### src/rtl/piso_pkg.sv
// Shared definitions for the parallel-in/serial-out stream shifter.
// No logic: state encoding and bit-order constants only.
// Imported by piso_stream.
package piso_pkg;

   // State encoding of the shifter FSM
   localparam logic ST_IDLE  = 1'b0;
   localparam logic ST_SHIFT = 1'b1;

   // Bit order selector values, sampled with the parallel word
   localparam logic ORDER_LSB = 1'b0;
   localparam logic ORDER_MSB = 1'b1;

   typedef enum logic {
      IDLE  = ST_IDLE,
      SHIFT = ST_SHIFT
   } piso_state_t;

endpackage

### src/rtl/piso_stream.sv
// Parallel word in, one bit per consumed cycle out, per-frame MSB/LSB-first order.
// Latency: first bit on dout the cycle after the load handshake; WIDTH cycles per frame unstalled.
// Backpressure: shift_en=0 freezes the frame; load_ready only in IDLE or on the consumed last bit.
module piso_stream
   import piso_pkg::*;
#(
   parameter  int WIDTH = 4,
   localparam int CNT_W = $clog2(WIDTH)
) (
   input  logic             clk,
   input  logic             rst,
   input  logic             load_valid,
   output logic             load_ready,
   input  logic [WIDTH-1:0] din,
   input  logic             msb_first,
   input  logic             shift_en,
   output logic             dout,
   output logic             dout_valid,
   output logic             last,
   output logic             busy
);

   localparam logic [CNT_W-1:0] CNT_LAST = CNT_W'(WIDTH - 1);

   piso_state_t      state, state_nx;
   logic [WIDTH-1:0] sreg, sreg_nx;
   logic [CNT_W-1:0] cnt, cnt_nx;
   logic             dir, dir_nx;

   logic             in_shift;
   logic             last_bit;
   logic             consume;
   logic             accept;

   // Handshake and frame-position decode; load_ready never looks at load_valid
   always_comb begin
      in_shift   = (state == SHIFT);
      last_bit   = in_shift && (cnt == CNT_LAST);
      consume    = in_shift && shift_en;
      load_ready = !in_shift || (last_bit && shift_en);
      accept     = load_valid && load_ready;
   end

   // Next-state: a load wins over the frame end so back-to-back words leave no gap
   always_comb begin
      state_nx = state;
      sreg_nx  = sreg;
      cnt_nx   = cnt;
      dir_nx   = dir;
      if (accept) begin
         state_nx = SHIFT;
         sreg_nx  = din;
         dir_nx   = msb_first;
         cnt_nx   = '0;
      end else if (consume) begin
         // Move the next bit toward the output end, zero-filling behind it
         if (dir == ORDER_LSB) begin
            sreg_nx = {1'b0, sreg[WIDTH-1:1]};
         end else begin
            sreg_nx = {sreg[WIDTH-2:0], 1'b0};
         end
         if (last_bit) begin
            state_nx = IDLE;
            cnt_nx   = '0;
         end else begin
            cnt_nx = cnt + CNT_W'(1);
         end
      end
   end

   // State registers; reset discards any frame in flight
   always_ff @(posedge clk or negedge rst) begin
      if (!rst) begin
         state <= IDLE;
         sreg  <= '0;
         cnt   <= '0;
         dir   <= ORDER_MSB;
      end else begin
         state <= state_nx;
         sreg  <= sreg_nx;
         cnt   <= cnt_nx;
         dir   <= dir_nx;
      end
   end

   // Serial outputs are forced quiet outside a frame
   always_comb begin
      dout       = 1'b0;
      dout_valid = in_shift;
      busy       = in_shift;
      last       = last_bit;
      if (in_shift) begin
         dout = (dir == ORDER_MSB) ? sreg[WIDTH-1] : sreg[0];
      end
   end

endmodule

### config.mk
export PLATFORM = asap7
export DESIGN_NAME = piso_stream
export DESIGN_NICKNAME = d
export VERILOG_FILES = /design/src/rtl/piso_pkg.sv /design/src/rtl/piso_stream.sv
export SDC_FILE = /design/constraint.sdc
export NUM_CORES = 1
export LEC_CHECK = 0
export BUFFER_PORTS_ARGS = -buffer_cell BUFx2_ASAP7_75t_R
export CORE_MARGIN = 1.5
export CORE_UTILIZATION = 44
export CORNER = WC
export DETAILED_ROUTE_END_ITERATION = 10
export GPL_ROUTABILITY_DRIVEN = 0
export PLACE_DENSITY = 0.69
export SKIP_LAST_GASP = 1
export SYNTH_ARGS = -nofsm -noshare
export SYNTH_HDL_FRONTEND = slang
export SYNTH_SLANG_ARGS = --single-unit
### constraint.sdc
# times in ps, capacitances in fF
create_clock -name clk -period 394 [get_ports clk]
set_clock_uncertainty 15 [all_clocks]
set_input_delay 59.1 -clock clk [delete_from_list [all_inputs] [get_ports clk]]
set_output_delay 59.1 -clock clk [all_outputs]
set_load 1 [all_outputs]
==> out/metrics.csv, run 1 <==
stage;metric;value;unit
status;status;completed;
pwr;Reg power frac;36.8;%
global_routing;first-pass GRT wire length;241;um
pwr;PwrDens;10900;nW/um^2
timing;final worst path period share;96.9;%
synth;mean post-synth cell area;0.131;um^2
clock_network;H-tree depth;1;
setup_path;startpoint types;flip-flop;
detailed_routing;first drt pass iteration count;3;
setup_path;worst flop-to-flop path startpoint;busy;
pwr;clock share of power;11.3;%
setup_path;crit path max fanout;4;
setup_path;CP required;320;ps
clock_network;total clock sinks;8;
setup_path;reg2reg path depth;5;
clock_network;Worst-Skew Late Latency;55;ps
detailed_routing;final wirelength;147;um
die;Initial Utilization;48.3;%
die;die area;50.8;um^2
timing;post-route minimum period;382;ps
setup_path;Critical Path Source;cnt[0];
synth;warnings from Yosys;1;
pwr;cell-internal power;0.0680;mW
timing;Final setup viols;0;
timing;Least-Margin Pin Slew;98.8;ps
layout;Final Net Count;93;
layout;share of layout cells above drive strength 1;41.5;%
die;IO Pins;14;
clock_network;TritonCTS clock tree;built;
die;die height;7.13;um
clock_network;clk slew on worst S/H paths;23;ps
detailed_routing;via count;589;
setup_path;WS Path Type;flip-flop to output port;
detailed_routing;via/cell ratio;5.35;
timing;Final WS setup;12.0;ps
pwr;Sw Ratio;36.5;%
global_routing;grt ovf;0;
placement;hpwl dp;119;um
layout;fillers;103;
detailed_routing;Antenna Violating Nets Remaining;0;
synth;mapped cell area;7.49;um^2
clock_network;clock tree buffer depth;2;
timing;Rel. slew slack;69.1;%
clock_network;Clk Tree Root Cell;BUFx2;
pwr;Leakage;90.0;nW
synth;sequential-to-total area share from yosys stat;40.5;%
global_routing;largest net degree at the start of global routing;10;
placement;Setup WS pre-CTS;43.9;ps
die;Core Area;15.5;um^2
pwr;VDD IR max;2900;uV
timing;total negative slack;0;ps
setup_path;crit end category;output port;
pwr;combinational power share;51.9;%
clock_network;post_cts resized;0;
global_routing;GRT Util Overall;3.95;%
die;Site Rows;14;
synth;main area contributors after synthesis;DFFASRHQNx1 40%, AO221x2 6.4%, AO21x1 5.8%;
pwr;NetSw;0.0392;mW
timing;max frequency;2620;MHz
synth;cell taking the most area after synthesis;DFFASRHQNx1;
synth;Synth Register Bits;8;
setup_path;Worst R2R Setup Slack;35;ps
synth;Synth cell types;21;
job;Max Cap Violations;0;
detailed_routing;initial DRC count;14;
layout;synthesis-to-layout area growth;30.9;%
min_path;worst hold-check path type;input pin to async pin;
setup_path;Arr. time, crit path;308;ps
synth;Yosys top cell area share;40.5;%
timing;Fin. Hold Viols;0;
setup_path;reg-to-reg endpoint;sreg[0];
timing;RSZ-0062 raised after global routing;no;
timing;Slew Viols, Final;0;
clock_network;CTS Buf Count;3;
synth;Post-Synthesis Cells;57;
die;die width;7.13;um
detailed_routing;DRC Markers;0;
global_routing;number of global-route vias before repair;551;
placement;Port Buf Inserts;13;
layout;antenna fix cells;0;
detailed_routing;Avg WL per Cell;1.34;um
==> stage by stage <==
| stage | utilization [%] | power (mW) | cell area (um^2) | hold slack (ps) | instances |
|---|---|---|---|---|---|
| after global placement | 59.5 | 0.0906 | 9.23 | 48.2 | 102 |
| after CTS | 61.8 | 0.104 | 9.59 | 8.07 | 107 |
| final | 63.3 | 0.107 | 9.81 | 8.38 | 110 |
| after detailed placement | 59.5 | 0.0915 | 9.23 | 48.3 | 102 |
| after global routing | 63.3 | 0.113 | 9.81 | 4.18 | 110 |
| after floorplan | - | 0.0846 | 7.80 | 1.26 | 64 |
==> power groups by stage <==
stage	sequential, mW	clock (mW)	combinational [mW]
final	0.0395	0.0121	0.0557
after global routing	0.0404	0.0137	0.0586
after CTS	0.0403	0.0125	0.0516
after detailed placement	0.0414	0	0.0501
after global placement	0.0409	0	0.0497
after floorplan	0.0373	0	0.0473
==> cells by family after synthesis <==
kind of cell	share of synthesized area, %
buf+inv	11.9
simple gates	19.6
flops	40.5
compound gates	27.4
other cells	0.584
==> worst max path at each step <==
stage / slack [ps] / cells past startpoint / endpoint
finish: 12 / 4 / load_ready
global route: 1 / 4 / load_ready
CTS: 12 / 3 / dout
detailed placement: 44 / 4 / sreg[0]
global placement: 51 / 4 / sreg[0]
floorplan: 72 / 5 / sreg[0]
==> cells in the final DEF, fill, tap and decap left out, types with 3 or more instances in the layout <==
cell type,instances
AO21x1,5
TIEHIx1,8
AO221x2,3
DFFASRHQNx1,8
OAI21x1,3
BUFx2,23
INVx1,8
OR3x1,3
AND3x1,3
NOR2x1,3
OA21x2,4
NAND2x1,4
==> state kept, by name, summed over array words and instances, names as in the netlist <==
register,cells
dir,1
sreg,4
busy,1
cnt,2
==> worst max-delay path, cell delays in order, from the launching register on <==
cell         delay (ps)
DFFASRHQNx1         107
BUFx2                48
NOR2x1               23
AO21x1               42
BUFx2                33
==> layout make-up <==
class / instances / area [um^2] / share of cell area, %
Clock buffer: 3 / 0.219 / 2.23
Inverter: 9 / 0.408 / 4.16
Multi-Input combinational cell: 34 / 3.53 / 36.0
Sequential cell: 8 / 3.03 / 30.9
Tap cell: 28 / 0.816 / 8.32
Tie cell: 8 / 0.350 / 3.57
Timing Repair Buffer: 20 / 1.46 / 14.9
==> cells in the mapped netlist, drive strengths merged <==
master,number
INV,9
BUF,5
AO221,3
AND3,3
AND4,1
OAI21,3
AOI21,1
OA211,1
TIEHI,1
DFFASRHQN,8
NAND2,5
OA21,4
OR2,1
OR3,3
AOI22,1
NOR2,3
AO21,5
==> what timing repair did <==
| action | 4_1_cts | 5_1_grt |
|---|---|---|
| pin swaps | 0 | 0 |
| setup buffers | 1 | 3 |
| hold endpoints to repair | 8 | 0 |
| hold buffers | 1 | 0 |
| endpoints found under the setup margin | 1 | 1 |
==> layer usage <==
layer / share of wire, % / track usage, % / routed length, um
M4: 8.8 / 1.92 / 13
M6: 0 / 0 / 0
M7: 0 / 0 / 0
M3: 47 / 7.57 / 69
M5: 6.1 / 2.71 / 9
M2: 36 / 7.23 / 53
Power figures use the tool's default switching activity.
==> inputs of run 2 (changes only) <==
--- a/config.mk
+++ b/config.mk
@@ -5,8 +5,8 @@
 export SDC_FILE = /design/constraint.sdc
 export NUM_CORES = 1
 export LEC_CHECK = 0
+export ABC_CLOCK_PERIOD_IN_PS = 394
 export BUFFER_PORTS_ARGS = -buffer_cell BUFx2_ASAP7_75t_R
-export CORE_MARGIN = 1.5
 export CORE_UTILIZATION = 44
 export CORNER = WC
 export DETAILED_ROUTE_END_ITERATION = 10
==> out/metrics.csv, run 2 (synthesis gave the netlist of run 1 again) <==
stage;metric;value;unit
timing;RSZ-0062 raised after global routing;no;
layout;commonest non-fill, non-tap cell in the layout;BUFx2;
die;Site Rows;14;
global_routing;first-pass GRT wire length;225;um
job;Max Cap Violations;0;
setup_path;CP required;320;ps
clock_network;clk slew on worst S/H paths;25;ps
setup_path;crit path max fanout;9;
detailed_routing;Antenna Violating Nets Remaining;0;
die;Initial Utilization;49.0;%
timing;Final setup viols;0;
setup_path;WS Path Type;flip-flop to output port;
layout;fillers;100;
clock_network;clock tree buffer depth;2;
global_routing;grt ovf;0;
clock_network;Worst-Skew Late Latency;55;ps
pwr;VDD IR max;2790;uV
layout;Biggest register;sreg;
die;IO Pins;14;
setup_path;startpoint types;flip-flop;
layout;synthesis-to-layout area growth;29.0;%
clock_network;total clock sinks;8;
clock_network;H-tree depth;1;
setup_path;crit end category;output port;
detailed_routing;final wirelength;132;um
clock_network;TritonCTS clock tree;built;
layout;share of layout cells above drive strength 1;40.0;%
clock_network;Clk Tree Root Cell;BUFx2;
detailed_routing;Avg WL per Cell;1.22;um
timing;total negative slack;0;ps
timing;Least-Margin Pin Slew;124;ps
layout;max FFs per register;4;
setup_path;Arr. time, crit path;303;ps
detailed_routing;DR WL M4;15;um
clock_network;CTS Buf Count;3;
pwr;Leakage;87.4;nW
timing;Rel. slew slack;61.3;%
global_routing;GRT Util Overall;5.01;%
layout;Final Net Count;91;
layout;Layout Cells excl Fill;108;
timing;Fin. Hold Viols;0;
placement;DP Cell Count;102;
placement;Port Buf Inserts;13;
global_routing;number of global-route vias before repair;552;
global_routing;largest net degree at the start of global routing;10;
layout;most frequent cells in the layout;21 x BUFx2, 8 x INVx1, 8 x DFFASRHQNx1, 8 x TIEHIx1, 5 x AO21x1;
layout;Finished Cell Area;9.67;um^2
detailed_routing;M2 wire length;49;um
pwr;PwrDens;10800;nW/um^2
detailed_routing;WL M3;56;um
status;status;completed;
timing;final worst path period share;95.7;%
die;Core Area;15.3;um^2
die;die height;6.13;um
timing;max frequency;2650;MHz
clock_network;post_cts resized;0;
timing;post-route minimum period;377;ps
min_path;worst hold-check path type;input pin to async pin;
die;die area;37.5;um^2
detailed_routing;initial DRC count;15;
layout;Largest regs;sreg x4, cnt x2;
timing;Slew Viols, Final;0;
placement;hpwl dp;106;um
layout;antenna fix cells;0;
detailed_routing;via count;578;
detailed_routing;DRC Markers;0;
placement;Placed Area;9.23;um^2
die;die width;6.13;um
detailed_routing;first drt pass iteration count;4;
detailed_routing;top layer reached by signal wires;M5;
detailed_routing;via/cell ratio;5.35;
[run 2: per-stage QoR]
step | setup slack [ps] | util [%] | total power [mW] | hold WS [ps]
after floorplan | 72.1 | - | 0.0846 | 1.26
after global placement | 56.0 | 60.3 | 0.0908 | 48.4
after detailed placement | 50.5 | 60.3 | 0.0910 | 48.4
after CTS | 9.36 | 62.7 | 0.104 | 8.51
after global routing | 4.59 | 63.1 | 0.109 | 8.03
final | 17.1 | 63.1 | 0.105 | 8.01
[run 2: path summary, 6_finish.rpt]
check                               start      end  slack [ps]  depth (start not counted)
max in group asynchronous             rst      dir         316                          2
min in group clk                msb_first      dir          23                          2
worst min-delay path                  rst  sreg[1]           8                          2
worst max register to register       busy  sreg[0]          36                          5
worst min register to register    sreg[3]  sreg[3]          69                          1
worst max-delay path                  dir     dout          17                          3
[run 2: routing by layer]
metal,GRT usage (%),up-vias
M1,-,228
M2,11.1,302
M3,8.45,39
M4,1.77,9
M5,3.76,0
M6,0,0
M7,0,-
[run 2: critical path, stage by stage, from the launching register on]
cell and delay, ps:
DFFASRHQNx1 136, NAND2x1 22, OA211x2 57, BUFx2 32
[run 2: timing repair]
action / CTS / global route
setup endpoints to repair: 1 / 1
setup buffers: 1 / 1
gates cloned: 0 / 0
hold buffers: 1 / 0
endpoints found under the hold margin: 8 / 0
[run 2: layout make-up]
type                    count  area, um^2  share of cell area [%]
multi-input cells          34        3.53                    36.5
inverters                   9       0.408                    4.22
clock buffers               3       0.219                    2.26
well taps                  28       0.816                    8.45
flip-flops and latches      8        3.03                    31.4
repair buffers             18        1.31                    13.6
tie cells                   8       0.350                    3.62
[run 2: power by group]
part | internal, mW | switching [mW] | total (mW) | leakage (nW)
Combinational | 0.0301 | 0.0225 | 0.0527 | 65.1
Clock | 0.00605 | 0.00617 | 0.0122 | 2.83
Sequential | 0.0302 | 0.00937 | 0.0396 | 19.4
Total | 0.0664 | 0.0381 | 0.105 | 87.4
==> inputs of run 3 (changes only) <==
--- a/config.mk
+++ b/config.mk
@@ -11,7 +11,7 @@
 export CORNER = WC
 export DETAILED_ROUTE_END_ITERATION = 10
 export GPL_ROUTABILITY_DRIVEN = 0
-export PLACE_DENSITY = 0.69
+export PLACE_DENSITY_LB_ADDON = 0.3
 export SKIP_LAST_GASP = 1
 export SYNTH_ARGS = -nofsm -noshare
 export SYNTH_HDL_FRONTEND = slang
==> out/metrics.csv, run 3 (synthesis gave the netlist of run 1 again) <==
stage;metric;value;unit
status;status;completed;
layout;max FFs per register;4;
layout;Finished Cell Area;9.67;um^2
detailed_routing;M2 wire length;49;um
die;die height;6.13;um
layout;Final Net Count;90;
layout;FF+latch area;3.03;um^2
timing;Rel. slew slack;60.9;%
timing;worst hold slack;7.67;ps
detailed_routing;final wirelength;135;um
clock_network;clk slew on worst S/H paths;24;ps
layout;Post-Route Utilization;63.1;%
placement;Placed Area;9.23;um^2
layout;Layout Cells excl Fill;107;
setup_path;startpoint types;flip-flop;
detailed_routing;via/cell ratio;5.57;
timing;post-route minimum period;384;ps
detailed_routing;Antenna Violating Nets Remaining;0;
detailed_routing;Avg WL per Cell;1.26;um
setup_path;Worst R2R Setup Slack;63;ps
placement;Setup WS pre-CTS;38.3;ps
die;Core Area;15.3;um^2
detailed_routing;first drt pass iteration count;2;
clock_network;clock tree buffer depth;2;
clock_network;total clock sinks;8;
setup_path;WS Path Type;flip-flop to output port;
min_path;worst hold-check path type;input pin to async pin;
setup_path;Arr. time, crit path;310;ps
timing;Slew Viols, Final;0;
layout;most frequent cells in the layout;19 x BUFx2, 8 x INVx1, 8 x DFFASRHQNx1, 8 x TIEHIx1, 5 x AO21x1;
pwr;VDD IR max;2360;uV
global_routing;number of global-route vias before repair;558;
die;die width;6.13;um
clock_network;H-tree depth;1;
timing;Fin. Hold Viols;0;
clock_network;TritonCTS clock tree;built;
timing;total negative slack;0;ps
die;die area;37.5;um^2
detailed_routing;DR WL M4;15;um
layout;share of layout cells above drive strength 1;39.2;%
detailed_routing;WL M3;58;um
detailed_routing;initial DRC count;7;
global_routing;GRT Util Overall;5.01;%
timing;max frequency;2600;MHz
clock_network;Worst-Skew Late Latency;56;ps
die;Site Rows;14;
layout;Biggest register;sreg;
detailed_routing;DRC Markers;0;
die;IO Pins;14;
placement;DP Cell Count;102;
setup_path;CP required;320;ps
timing;final worst path period share;97.4;%
setup_path;crit end category;output port;
global_routing;first-pass GRT wire length;225;um
pwr;PwrDens;10800;nW/um^2
detailed_routing;via count;596;
timing;Final setup viols;0;
layout;synthesis-to-layout area growth;29.0;%
layout;antenna fix cells;0;
clock_network;CTS Buf Count;3;
layout;area used by multi-input combinational logic;3.53;um^2
placement;hpwl dp;108;um
global_routing;largest net degree at the start of global routing;10;
die;Initial Utilization;49.0;%
setup_path;crit path max fanout;4;
layout;commonest non-fill, non-tap cell in the layout;BUFx2;
clock_network;Clk Tree Root Cell;BUFx2;
timing;Least-Margin Pin Slew;125;ps
layout;Largest regs;sreg x4, cnt x2;
job;Max Cap Violations;0;
clock_network;post_cts resized;0;
global_routing;grt ovf;0;
pwr;Leakage;90.1;nW
pwr;Power Total;0.105;mW
layout;fillers;92;
placement;Port Buf Inserts;13;
timing;Final WS setup;10.1;ps
run 3: changes by cell type in the layout (fill, tap and decap cells not counted), sizes merged:
cell | before | now
BUF | 21 | 20
run 3: worst max-delay path: stages, from the launching register on:
cell         delay [ps]
DFFASRHQNx1         107
BUFx2                48
NOR2x1               22
AO21x1               43
BUFx2                34
run 3: layout make-up:
type	instances	share of cell area [%]
timing repair buffer	17	13.6
tap	28	8.45
sequential	8	31.4
clock buffer	3	2.26
tie	8	3.62
multi-input combinational	34	36.5
inverter	9	4.22
run 3: where the power goes:
| group | total, mW | internal (mW) | switching [mW] |
|---|---|---|---|
| combinational | 0.0521 | 0.0299 | 0.0222 |
| clock | 0.0125 | 0.00605 | 0.00643 |
| sequential | 0.0399 | 0.0302 | 0.00967 |
run 3: per-layer routing:
metal / up-vias / track usage (%) / part of all wire, %
M7: - / 0 / 0
M6: 0 / 0 / 0
M5: 0 / 4.37 / 8.1
M4: 12 / 1.30 / 11
M3: 47 / 8.00 / 43
M2: 311 / 11.5 / 36
M1: 226 / - / -
run 3: path summary, 6_finish.rpt:
path	cells after the start	endpoint	start
max	4	load_ready	cnt[0]
min	2	sreg[0]	rst
max reg2reg	5	sreg[0]	busy
min reg2reg	1	sreg[3]	sreg[3]
max in group asynchronous	2	dir	rst
min in group clk	2	dir	msb_first
run 3: timing repair:
item,in CTS,in global routing
endpoints found under the setup margin,0,2
hold buffers,1,0
setup buffers,0,1
endpoints found under the hold margin,8,0
